[src/rtl/dcache_direct_mapped_pkg.sv]
// Shared types and sizing helpers for the direct-mapped write-back data cache.
package dcache_direct_mapped_pkg;

  localparam int DEF_BW_ADDRESS    = 32;
  localparam int DEF_BW_WORD       = 32;
  localparam int DEF_BW_LAST_BLOCK = 128;
  localparam int DEF_NUM_SET       = 8;

  typedef enum logic [1:0] {
    COMPARE    = 2'd0,
    WRITE_BACK = 2'd1,
    ALLOCATE   = 2'd2
  } state_e;

  function automatic int offset_bits(input int bw_block);
    return $clog2(bw_block / 8);
  endfunction

  function automatic int index_bits(input int num_set);
    return $clog2(num_set);
  endfunction

  function automatic int wsel_bits(input int bw_block, input int bw_word);
    return $clog2(bw_block / bw_word);
  endfunction

  function automatic int tag_bits(input int bw_addr, input int bw_block, input int num_set);
    return bw_addr - offset_bits(bw_block) - index_bits(num_set);
  endfunction

  localparam int DEF_TAG_W = tag_bits(DEF_BW_ADDRESS, DEF_BW_LAST_BLOCK, DEF_NUM_SET);

  // One cache line as seen by the controller (default sizing).
  typedef struct packed {
    logic                         valid;
    logic                         dirty;
    logic [DEF_TAG_W-1:0]         tag;
    logic [DEF_BW_LAST_BLOCK-1:0] data;
  } line_t;

endpackage

[src/rtl/dcache_direct_mapped_line_array.sv]
// Line storage: reset-cleared valid/dirty bits, unreset tag and word-banked data
// arrays with combinational read, a word write port and a whole-block fill port.
module dcache_line_array
  import dcache_direct_mapped_pkg::*;
#(
  parameter int NUM_SET       = DEF_NUM_SET,
  parameter int BW_WORD       = DEF_BW_WORD,
  parameter int BW_LAST_BLOCK = DEF_BW_LAST_BLOCK,
  parameter int TAG_W         = DEF_TAG_W,
  parameter int IDX_W         = index_bits(NUM_SET),
  parameter int WSEL_W        = wsel_bits(BW_LAST_BLOCK, BW_WORD)
) (
  input  logic                     clk,
  input  logic                     rst_n,
  input  logic [IDX_W-1:0]         index,
  input  logic [WSEL_W-1:0]        wsel,
  output logic                     rd_valid,
  output logic                     rd_dirty,
  output logic [TAG_W-1:0]         rd_tag,
  output logic [BW_LAST_BLOCK-1:0] rd_data,
  output logic [BW_WORD-1:0]       rd_word,
  input  logic                     word_we,
  input  logic [BW_WORD-1:0]       word_wdata,
  input  logic                     block_we,
  input  logic [TAG_W-1:0]         block_tag,
  input  logic [BW_LAST_BLOCK-1:0] block_wdata
);

  localparam int NUM_WORD = BW_LAST_BLOCK / BW_WORD;

  logic [NUM_SET-1:0] valid_reg;
  logic [NUM_SET-1:0] dirty_reg;
  logic [TAG_W-1:0]   tag_mem [NUM_SET];
  logic [BW_WORD-1:0] words [NUM_WORD];

  always_ff @(posedge clk or negedge rst_n) begin
    if (!rst_n) begin
      valid_reg <= '0;
      dirty_reg <= '0;
    end else if (block_we) begin
      valid_reg[index] <= 1'b1;
      dirty_reg[index] <= 1'b0;
    end else if (word_we) begin
      dirty_reg[index] <= 1'b1;
    end
  end

  always_ff @(posedge clk) begin
    if (block_we) tag_mem[index] <= block_tag;
  end

  // One array per word lane so each lane has a single writer.
  genvar gi;
  generate
    for (gi = 0; gi < NUM_WORD; gi++) begin : g_bank
      logic [BW_WORD-1:0] bank_mem [NUM_SET];

      always_ff @(posedge clk) begin
        if (block_we)
          bank_mem[index] <= block_wdata[gi*BW_WORD +: BW_WORD];
        else if (word_we && (wsel == WSEL_W'(gi)))
          bank_mem[index] <= word_wdata;
      end

      assign words[gi]                      = bank_mem[index];
      assign rd_data[gi*BW_WORD +: BW_WORD] = bank_mem[index];
    end
  endgenerate

  assign rd_valid = valid_reg[index];
  assign rd_dirty = dirty_reg[index];
  assign rd_tag   = tag_mem[index];
  assign rd_word  = words[wsel];

endmodule

[src/rtl/dcache_direct_mapped.sv]
// Direct-mapped write-back, write-allocate data cache with a registered block-memory
// initiator port. Define DCACHE_STAT_EN to add hit/miss counters.
module dcache_direct_mapped
  import dcache_direct_mapped_pkg::*;
#(
  parameter int BW_ADDRESS    = DEF_BW_ADDRESS,
  parameter int BW_WORD       = DEF_BW_WORD,
  parameter int BW_LAST_BLOCK = DEF_BW_LAST_BLOCK,
  parameter int NUM_SET       = DEF_NUM_SET
) (
  input  logic                     clk,
  input  logic                     rst_n,
  input  logic                     i_proc_read,
  input  logic                     i_proc_write,
  input  logic [BW_ADDRESS-1:0]    i_proc_addr,
  input  logic [BW_WORD-1:0]       i_proc_wdata,
  output logic                     o_proc_stall,
  output logic [BW_WORD-1:0]       o_proc_rdata,
  output logic                     o_mem_valid,
  output logic                     o_mem_r0w1,
  output logic [BW_ADDRESS-1:0]    o_mem_rwaddr,
  output logic [BW_LAST_BLOCK-1:0] o_mem_wdata,
  input  logic                     i_mem_ready,
  input  logic [BW_LAST_BLOCK-1:0] i_mem_rdata
`ifdef DCACHE_STAT_EN
  ,
  output logic [31:0]              o_hit_count,
  output logic [31:0]              o_miss_count
`endif
);

  localparam int OFF_W  = offset_bits(BW_LAST_BLOCK);
  localparam int IDX_W  = index_bits(NUM_SET);
  localparam int WSEL_W = wsel_bits(BW_LAST_BLOCK, BW_WORD);
  localparam int TAG_W  = tag_bits(BW_ADDRESS, BW_LAST_BLOCK, NUM_SET);

  logic [TAG_W-1:0]  req_tag;
  logic [IDX_W-1:0]  req_index;
  logic [WSEL_W-1:0] req_wsel;
  logic              unused_byte_bits;

  assign req_tag          = i_proc_addr[BW_ADDRESS-1 -: TAG_W];
  assign req_index        = i_proc_addr[OFF_W +: IDX_W];
  assign req_wsel         = i_proc_addr[OFF_W-1 -: WSEL_W];
  assign unused_byte_bits = ^i_proc_addr[OFF_W-WSEL_W-1:0];

  logic                     line_valid;
  logic                     line_dirty;
  logic [TAG_W-1:0]         line_tag;
  logic [BW_LAST_BLOCK-1:0] line_data;
  logic [BW_WORD-1:0]       line_word;
  line_t                    line;
  logic                     word_we;
  logic                     block_we;

  dcache_line_array #(
    .NUM_SET      (NUM_SET),
    .BW_WORD      (BW_WORD),
    .BW_LAST_BLOCK(BW_LAST_BLOCK),
    .TAG_W        (TAG_W),
    .IDX_W        (IDX_W),
    .WSEL_W       (WSEL_W)
  ) u_lines (
    .clk        (clk),
    .rst_n      (rst_n),
    .index      (req_index),
    .wsel       (req_wsel),
    .rd_valid   (line_valid),
    .rd_dirty   (line_dirty),
    .rd_tag     (line_tag),
    .rd_data    (line_data),
    .rd_word    (line_word),
    .word_we    (word_we),
    .word_wdata (i_proc_wdata),
    .block_we   (block_we),
    .block_tag  (req_tag),
    .block_wdata(i_mem_rdata)
  );

  assign line = {line_valid, line_dirty, line_tag, line_data};

  state_e                   state_reg, state_next;
  logic                     mem_valid_reg, mem_valid_next;
  logic                     mem_r0w1_reg, mem_r0w1_next;
  logic [BW_ADDRESS-1:0]    mem_addr_reg, mem_addr_next;
  logic [BW_LAST_BLOCK-1:0] mem_wdata_reg, mem_wdata_next;
  logic                     req;
  logic                     hit;
  logic                     stall;
  logic                     mem_accept;

  assign req        = i_proc_read | i_proc_write;
  assign hit        = line.valid && (line.tag == req_tag);
  assign mem_accept = mem_valid_reg && i_mem_ready;

  always_comb begin
    state_next     = state_reg;
    stall          = 1'b0;
    word_we        = 1'b0;
    block_we       = 1'b0;
    mem_valid_next = mem_valid_reg;
    mem_r0w1_next  = mem_r0w1_reg;
    mem_addr_next  = mem_addr_reg;
    mem_wdata_next = mem_wdata_reg;
    case (state_reg)
      COMPARE: begin
        if (req && !hit) begin
          stall          = 1'b1;
          mem_valid_next = 1'b1;
          if (line.valid && line.dirty) begin
            state_next     = WRITE_BACK;
            mem_r0w1_next  = 1'b1;
            mem_addr_next  = {line.tag, req_index, {OFF_W{1'b0}}};
            mem_wdata_next = line.data;
          end else begin
            state_next    = ALLOCATE;
            mem_r0w1_next = 1'b0;
            mem_addr_next = {req_tag, req_index, {OFF_W{1'b0}}};
          end
        end else if (i_proc_write && hit) begin
          word_we = 1'b1;
        end
      end
      WRITE_BACK: begin
        stall = 1'b1;
        if (mem_accept) begin
          mem_valid_next = 1'b0;
          state_next     = ALLOCATE;
        end
      end
      ALLOCATE: begin
        stall = 1'b1;
        if (mem_accept) begin
          mem_valid_next = 1'b0;
          block_we       = 1'b1;
          state_next     = COMPARE;
        end else if (!mem_valid_reg) begin
          // Entered from WRITE_BACK: valid has now been low for a cycle.
          mem_valid_next = 1'b1;
          mem_r0w1_next  = 1'b0;
          mem_addr_next  = {req_tag, req_index, {OFF_W{1'b0}}};
        end
      end
      default: state_next = COMPARE;
    endcase
  end

  always_ff @(posedge clk or negedge rst_n) begin
    if (!rst_n) begin
      state_reg     <= COMPARE;
      mem_valid_reg <= 1'b0;
      mem_r0w1_reg  <= 1'b0;
      mem_addr_reg  <= '0;
      mem_wdata_reg <= '0;
    end else begin
      state_reg     <= state_next;
      mem_valid_reg <= mem_valid_next;
      mem_r0w1_reg  <= mem_r0w1_next;
      mem_addr_reg  <= mem_addr_next;
      mem_wdata_reg <= mem_wdata_next;
    end
  end

  assign o_mem_valid  = mem_valid_reg;
  assign o_mem_r0w1   = mem_r0w1_reg;
  assign o_mem_rwaddr = mem_addr_reg;
  assign o_mem_wdata  = mem_wdata_reg;

  // Processor outputs are forced to their idle values while reset is held.
  assign o_proc_stall = rst_n & stall;
  assign o_proc_rdata = (rst_n && i_proc_read && (state_reg == COMPARE) && hit) ? line_word : '0;

`ifdef DCACHE_STAT_EN
  logic [31:0] hit_count_reg;
  logic [31:0] miss_count_reg;
  logic        refill_reg;

  // refill_reg marks the post-allocate hit of a request already counted as a miss.
  always_ff @(posedge clk or negedge rst_n) begin
    if (!rst_n) begin
      hit_count_reg  <= '0;
      miss_count_reg <= '0;
      refill_reg     <= 1'b0;
    end else if (state_reg == COMPARE && req) begin
      if (!hit) begin
        miss_count_reg <= miss_count_reg + 32'd1;
        refill_reg     <= 1'b1;
      end else if (refill_reg) begin
        refill_reg <= 1'b0;
      end else begin
        hit_count_reg <= hit_count_reg + 32'd1;
      end
    end
  end

  assign o_hit_count  = hit_count_reg;
  assign o_miss_count = miss_count_reg;
`endif

endmodule

[config.mk]
export PLATFORM = ihp-sg13g2
export DESIGN_NAME = dcache_direct_mapped
export DESIGN_NICKNAME = d
export VERILOG_FILES = /design/src/rtl/dcache_direct_mapped_pkg.sv /design/src/rtl/dcache_direct_mapped_line_array.sv /design/src/rtl/dcache_direct_mapped.sv
export SDC_FILE = /design/constraint.sdc
export NUM_CORES = 1
export LEC_CHECK = 0
export BUFFER_PORTS_ARGS = -buffer_cell sg13g2_buf_2
export CAP_MARGIN = 25
export CORE_MARGIN = 25
export CORE_UTILIZATION = 50
export CTS_CLUSTER_SIZE = 5
export DETAILED_ROUTE_END_ITERATION = 7
export PLACE_DENSITY = 0.72
export SETUP_SLACK_MARGIN = 0.5
export SLEW_MARGIN = 5
export SYNTH_ARGS = -nofsm -noshare
export SYNTH_HDL_FRONTEND = slang
export SYNTH_SLANG_ARGS = --single-unit
export TNS_END_PERCENT = 100
[constraint.sdc]
create_clock -name clk -period 2.3 [get_ports clk]
set_clock_uncertainty 0.05 [all_clocks]
set_input_delay 0.345 -clock clk [delete_from_list [all_inputs] [get_ports clk]]
set_output_delay 0.345 -clock clk [all_outputs]
set_load 0.02 [all_outputs]
# Yosys cells after proc, flatten, opt, wreduce, memory -nomap -nowiden
# Memories as Yosys holds them, arrays and structs flattened.
# Index checks and enable logic that the tools add are counted.
op_classes:
  magnitude_cmp: 3
  eq_ne: 11
  mux: 56
  bitwise: 11
  reduce_logical: 24
op_table:
  columns: ["cell", "count"]
  rows:
  - ["$mux W32", 11]
  - ["$bmux W32 S2", 1]
  - ["$pmux W32 S2", 1]
  - ["$mux W1", 30]
  - ["$eq A25 B25 Y1", 1]
  - ["$mux W8", 2]
  - ["$or A8 B8 Y8", 2]
  - ["$logic_and A1 B1 Y1", 13]
  - ["$ne A2 B2 Y1 const B", 5]
  - ["$reduce_and A3 Y1", 3]
  - ["$and A8 B8 Y8", 1]
  - ["$mux W2", 4]
  - ["$not A8 Y8", 1]
  - ["$bmux W1 S3", 2]
  - ["$eq A2 B2 Y1 const B", 3]
  - ["$pmux W2 S3", 1]
  - ["$or A1 B1 Y1", 5]
  - ["$eq A2 B1 Y1 const B", 2]
  - ["$logic_not A2 Y1", 2]
  - ["$lt A3 B4 Y1 const B", 1]
  - ["$pmux W1 S2", 2]
  - ["$reduce_and A4 Y1", 1]
  - ["$reduce_bool A2 Y1", 2]
  - ["$demux W1 S3", 1]
  - ["other kinds (8)", 8]
totals:
  ff_bits: 180
  ramBits: 1224
  input_bits: 197
  word_cells: 117
  memories: 5
memory_table:
  columns: ["name", "words", "word_bits", "read_ports", "rd_ports_with_merged_regs", "write_ports", "line", "text"]
  rows:
  - ["u_lines.g_bank[0].bank_mem", 8, 32, 1, 0, 1, "dcache_direct_mapped_line_array.sv:56", "logic [BW_WORD-1:0] bank_mem [NUM_SET];"]
  - ["u_lines.g_bank[1].bank_mem", 8, 32, 1, 0, 1, "dcache_direct_mapped_line_array.sv:56", null]
  - ["u_lines.g_bank[2].bank_mem", 8, 32, 1, 0, 1, "dcache_direct_mapped_line_array.sv:56", null]
  - ["u_lines.g_bank[3].bank_mem", 8, 32, 1, 0, 1, "dcache_direct_mapped_line_array.sv:56", null]
  - ["u_lines.tag_mem", 8, 25, 1, 0, 1, "dcache_direct_mapped_line_array.sv:33", "logic [TAG_W-1:0] tag_mem [NUM_SET];"]

# Longest topological paths before layout
logic_depth:
  ltp_word: 12
  ltp_mapped: 18

# By module
# A second synthesis with hierarchy kept.
hier_totals:
  cells_unflattened: 6209
  hier_area_um2: 124568.3
modules_own_cells:
  columns: ["mod", "n_inst", "cells_each", "area_each_um2", "seq_area_each_um2"]
  rows:
  - ["dcache_line_array", 1, 5722, 111814.9, 60746.1]
  - ["dcache_direct_mapped", 1, 487, 12753.4, 7838.2]

# Worst setup path after synthesis
# OpenSTA, ideal clock, no wires.
synth_path:
  kind: "input port to output port"
  startpoint: "input port i_proc_addr[4]"
  endpoint: "output port o_proc_rdata[10]"
  arrival_time_ns: 2.113
  slack_ns: -0.208
  path_stages: 16
  path_buffers: 7
  path_cell_list: "buf_8 -> buf_16 -> buf_16 -> mux2_1 -> mux4_1 -> a221oi_1 -> xnor2_1 -> nor3_1 -> and3_1 -> buf_2 -> and4_1 -> buf_2 -> nand3_1 -> buf_2 -> buf_4 -> nor2b_1"
synth_via:
  elab_chain_cells: 5
synth_lines:
  columns: ["element", "line", "text"]
  rows:
  - ["from (decl)", "dcache_direct_mapped.sv:15", "input logic [BW_ADDRESS-1:0] i_proc_addr,"]
  - ["$mem_v2 Z8 W25 (tied with other cells)", null, null]
  - ["$eq A25 B25 Y1 (tied with other cells)", "dcache_direct_mapped.sv:93", "assign hit = line.valid && (line.tag == req_tag);"]
  - ["$logic_and A1 B1 Y1 or $mux W32 (tied branches)", "dcache_direct_mapped.sv:93, dcache_direct_mapped_line_array.sv:73", null]
  - ["$logic_and A1 B1 Y1 or $mux W32 (tied branches)", "dcache_direct_mapped.sv:171, dcache_direct_mapped_line_array.sv:73", null]
  - ["$mux W32 *", "dcache_direct_mapped.sv:171", "assign o_proc_rdata = (rst_n && i_proc_read && (state_reg == COMPARE) && hit) ? line_word : '0;"]
  - ["to (decl)", "dcache_direct_mapped.sv:18", "output logic [BW_WORD-1:0] o_proc_rdata,"]
# Every way passes the cells marked *; elsewhere a longest branch is shown, timed or not. The select of a mux whose other input is x is not followed.

# Worst setup path in the final report
layout_path:
  startpoint: "input port i_proc_addr[6]"
  endpoint: "memory u_lines.g_bank[1].bank_mem[5][27] in the netlist's numbering"
layout_via:
  elab_chain_cells: 12
layout_lines:
  columns: ["element", "line", "text"]
  rows:
  - ["$mem_v2 Z8 W25 or $bmux W1 S3 (tied branches)", null, null]
  - ["$eq A25 B25 Y1 or $mux W1 (tied branches)", "dcache_direct_mapped.sv:93, dcache_direct_mapped_line_array.sv:70", null]
  - ["$logic_and A1 B1 Y1", "dcache_direct_mapped.sv:93", null]
  - ["$logic_and A1 B1 Y1 or $logic_not A1 Y1 (tied branches)", "dcache_direct_mapped.sv:120, dcache_direct_mapped.sv:107", null]
  - ["$mux W1 or $logic_and A1 B1 Y1 (tied branches)", "dcache_direct_mapped.sv:120, dcache_direct_mapped.sv:107", null]
  - ["$mux W1", "dcache_direct_mapped.sv:107", "if (req && !hit) begin"]
  - ["$mux W1", "dcache_direct_mapped.sv:105", "case (state_reg)"]
  - ["$logic_and A1 B1 Y1", "dcache_direct_mapped_line_array.sv:61", "else if (word_we && (wsel == WSEL_W'(gi)))"]
  - ["$mux W1", "dcache_direct_mapped_line_array.sv:61", null]
  - ["$mux W1", "dcache_direct_mapped_line_array.sv:59", "if (block_we)"]
  - ["$mux W1 (implied by the code)", "dcache_direct_mapped_line_array.sv:62", "bank_mem[index] <= word_wdata;"]
  - ["$mux W32 (no source line) or $or A1 B1 Y1 (tied branches)", null, null]
  - ["to (decl)", "dcache_direct_mapped_line_array.sv:56", null]
# Parallel ways exist; a longest one is shown, timed or not. The select of a mux whose other input is x is not followed.

==> impl_metrics.csv <==
group,metric,value,unit
status,outcome,"finished with violations",
status,violations,"fanout limit, setup timing",
sta,max_freq,325.0,MHz
clocking,h-tree-depth,6,
clocking,insertion_delay,0.45,ns
global_route,grt.total_usage,16.06,%
placed_design,post-dp-hpwl,304000,um
detailed_routing,first_iter_violations,6684,
sta,fin_crit,3.077,ns
synthesis,synth_xor_xnor_area_share,0.2702,%
sta,setup_ws,-0.7769,ns
die,die_w,557.8,um
cells_and_area,final_util,68.27,%
cells_and_area,syn_to_final_growth,35.05,%
sta,worstMarginPinSlew,0.5192,ns
setup_path,cp.required,2.54,ns
clocking,cts_buffers,361,
sta,hold_violations,0,
synthesis,synth_commonest_cells,"1400 x dfrbpq_1, 1075 x nor2_1, 1071 x inv_1",
clocking,clk_pin_slew,0.02,ns
cells_and_area,final_cells,9936,
cells_and_area,largest-register,"u_lines.g_bank.bank_mem",
synthesis,synth_mux_area_share,7.591,%
clocking,cts_num_sinks,1400,
clocking,clock_path_buffers,4,
sta,final-setup-viol-count,1216,
global_route,grt_max_degree,17,
cells_and_area,largest_register_ff_count,1024,
setup_path,worstSetupPathType,"in2reg",
global_route,grt_first_pass_wirelength,568900,um
sta,fin_tns_setup,-704.64,ns
synthesis,synth_compound_area_share,16.53,%
synthesis,yosysTopAreaCellShare,53.20,%
synthesis,ys_ff_latch,1400,
power,powerDensity,622.6,nW/um^2
setup_path,arrival,3.31,ns
setup_path,path_max_fanout,8,
worst_hold_path,min_path_type,"in2reg",
synthesis,syn_area,128900,sq um
synthesis,synth_cells,6986,
die,rows,133,
global_route,grt_pass1_vias,66060,
synthesis,yosysMostFrequentCell,"dfrbpq_1",
sta,slew_headroom,79.29,%
setup_path,end_kind,"register",
synthesis,ys_seq_area_share,53.20,%
die,dieArea,311200,sq um
global_route,grt_overflow_total,0,
detailed_routing,wl_per_cell,40.65,um
setup_path,slowest_delay,0.22,ns
detailed_routing,wirelength,403900,um
detailed_routing,drc,0,
cells_and_area,drive_gt1_share,18.68,%
die,ios,392,
synthesis,synth-simple-area-share,9.467,%
clocking,tritoncts,"done",
die,start_util,50.55,%
synthesis,yosys_warnings,1,
sta,drv_slew,0,
sta,drv_fanout,1,
synthesis,synth_area_leaders,"dfrbpq_1 53%, a221oi_1 12%, nor2_1 6.1%",
detailed_routing,antenna_left,0,
synthesis,synth_top_area_cell,"dfrbpq_1",
global_route,antenna_found_initial,12,
die,tap_cells,0,
placed_design,globalplace.congestion,0.5692,
clocking,root_buffer,"buf_16",
detailed_routing,post_drt_via_cell_ratio,6.821,
synthesis,syn_area_per_cell,18.46,sq um
setup_path,crit_path_frequent_cell,"buf_1",
sta,layout_worst_path_cycle_share,133.8,%
power,leakagePower,6775,nW
placed_design,dp_cells,9416,
setup_path,cp-start-kind,"input port",
synthesis,synth_comb_area_leader,"compound AO/OA/AOI/OAI gates",
die,die_h,557.8,um
detailed_routing,vias,67770,
sta,rsz0062_at_grt,"true",
cells_and_area,nets,10090,
synthesis,synth_cell_types,39,
cells_and_area,fill_cells,10730,
sta,holdWs,0.1105,ns
setup_path,crit_slowest_cell,"mux4_1",
power,ir_drop,0.03500,V
placed_design,placed_area,151900,sq um
run,cap_violations,0,
die,design.core.area,255100,sq um
synthesis,synthFlopType,"dfrbpq_1",
detailed_routing,first_pass_iters,5,
cells_and_area,finish.instance_area,174100,sq um
placed_design,io_buffers,385,
==> layout by cell type, fill, tap and decap left out, drive strengths merged <==
cell type and instances:
or2 5, tielo 4, o21ai 36, nand2b 18, inv 1073, and3 9
xnor2 11, nor4 35, dlygate4sd3 50, nand3 67, and2 20, nor3 29
a221oi 1045, tiehi 1224, dfrbpq 1400, and4 4, buf 2556, xor2 13
nor2 1077, a22oi 510, antennanp 4, or4 1, a21oi 17, mux2 426
nand2 62, mux4 54, a21o 10, nand3b 5, nor2b 46, nand4 125
==> kinds of logic after synthesis <==
| family | Yosys count |
|---|---|
| buf+inv | 1959 |
| compound gates | 1618 |
| simple gates | 1503 |
| flops | 1400 |
| mux | 480 |
| xor+xnor | 24 |
| other cells | 2 |
==> final cells by class <==
| class | instances | area (sq um) | area share, % |
|---|---|---|---|
| antenna | 4 | 21.77 | 0.01250 |
| timing repair buffer | 2205 | 28350 | 16.28 |
| multi-input combinational | 3625 | 44220 | 25.39 |
| sequential | 1400 | 68590 | 39.39 |
| inverter | 1073 | 5848 | 3.358 |
| tie | 1228 | 8912 | 5.118 |
| clock buffer | 401 | 18190 | 10.45 |
==> repair_timing <==
action,4_1_cts,5_1_grt
setup buffers,35,30
pin swaps,34,59
hold buffers,28,22
gates resized for setup,126,131
setup endpoints to repair,1273,1392
endpoints found under the hold margin,89,36
==> metrics by stage <==
step	power [W]	worst slack (ns)
floorplan	0.06330	-0.1223
global placement	0.07098	-0.8922
detailed placement	0.07204	-0.8950
CTS	0.1074	-0.6849
global route	0.1114	-0.8886
finish	0.1084	-0.7769
==> critical path, delay by kind of cell <==
family | cells | cell delay, ns
xor+xnor | 1 | 0.18
buf+inv | 19 | 1.65
mux | 2 | 0.39
compound gates | 1 | 0.17
simple gates | 5 | 0.58
==> per-layer routing <==
| layer | GRT usage (%) | routed length [um] | part of all wire, % |
|---|---|---|---|
| Metal2 | 36.62 | 182000 | 45 |
| Metal3 | 25.54 | 176000 | 44 |
| Metal4 | 2.904 | 42400 | 10 |
| Metal5 | 0.4185 | 3455 | 0.86 |
==> worst paths after layout <==
kind / startpoint / to / slack [ns] / cells after the start
setup / recovery: i_proc_addr[6] / u_lines.g_bank[1].bank_mem[5][27] / -0.78 / 28
hold / removal: i_mem_rdata[7] / u_lines.g_bank[0].bank_mem[3][7] / 0.11 / 3
setup reg to reg: u_lines.tag_mem[1][7] / u_lines.g_bank[1].bank_mem[5][27] / -0.77 / 26
hold reg to reg: u_lines.dirty_reg[3] / u_lines.dirty_reg[3] / 0.24 / 2
max in group asynchronous: rst_n / o_mem_rwaddr[14] / 1.15 / 5
min in group asynchronous: rst_n / o_mem_wdata[27] / 0.43 / 3
==> power by group <==
part | internal, W | total [W] | switching, W
registers | 0.0489 | 0.0536 | 0.00464
logic | 0.00983 | 0.0197 | 0.00983
clock network | 0.0253 | 0.0352 | 0.00992
total | 0.0840 | 0.108 | 0.0244
Note: power is estimated with default switching activity, not from simulation.
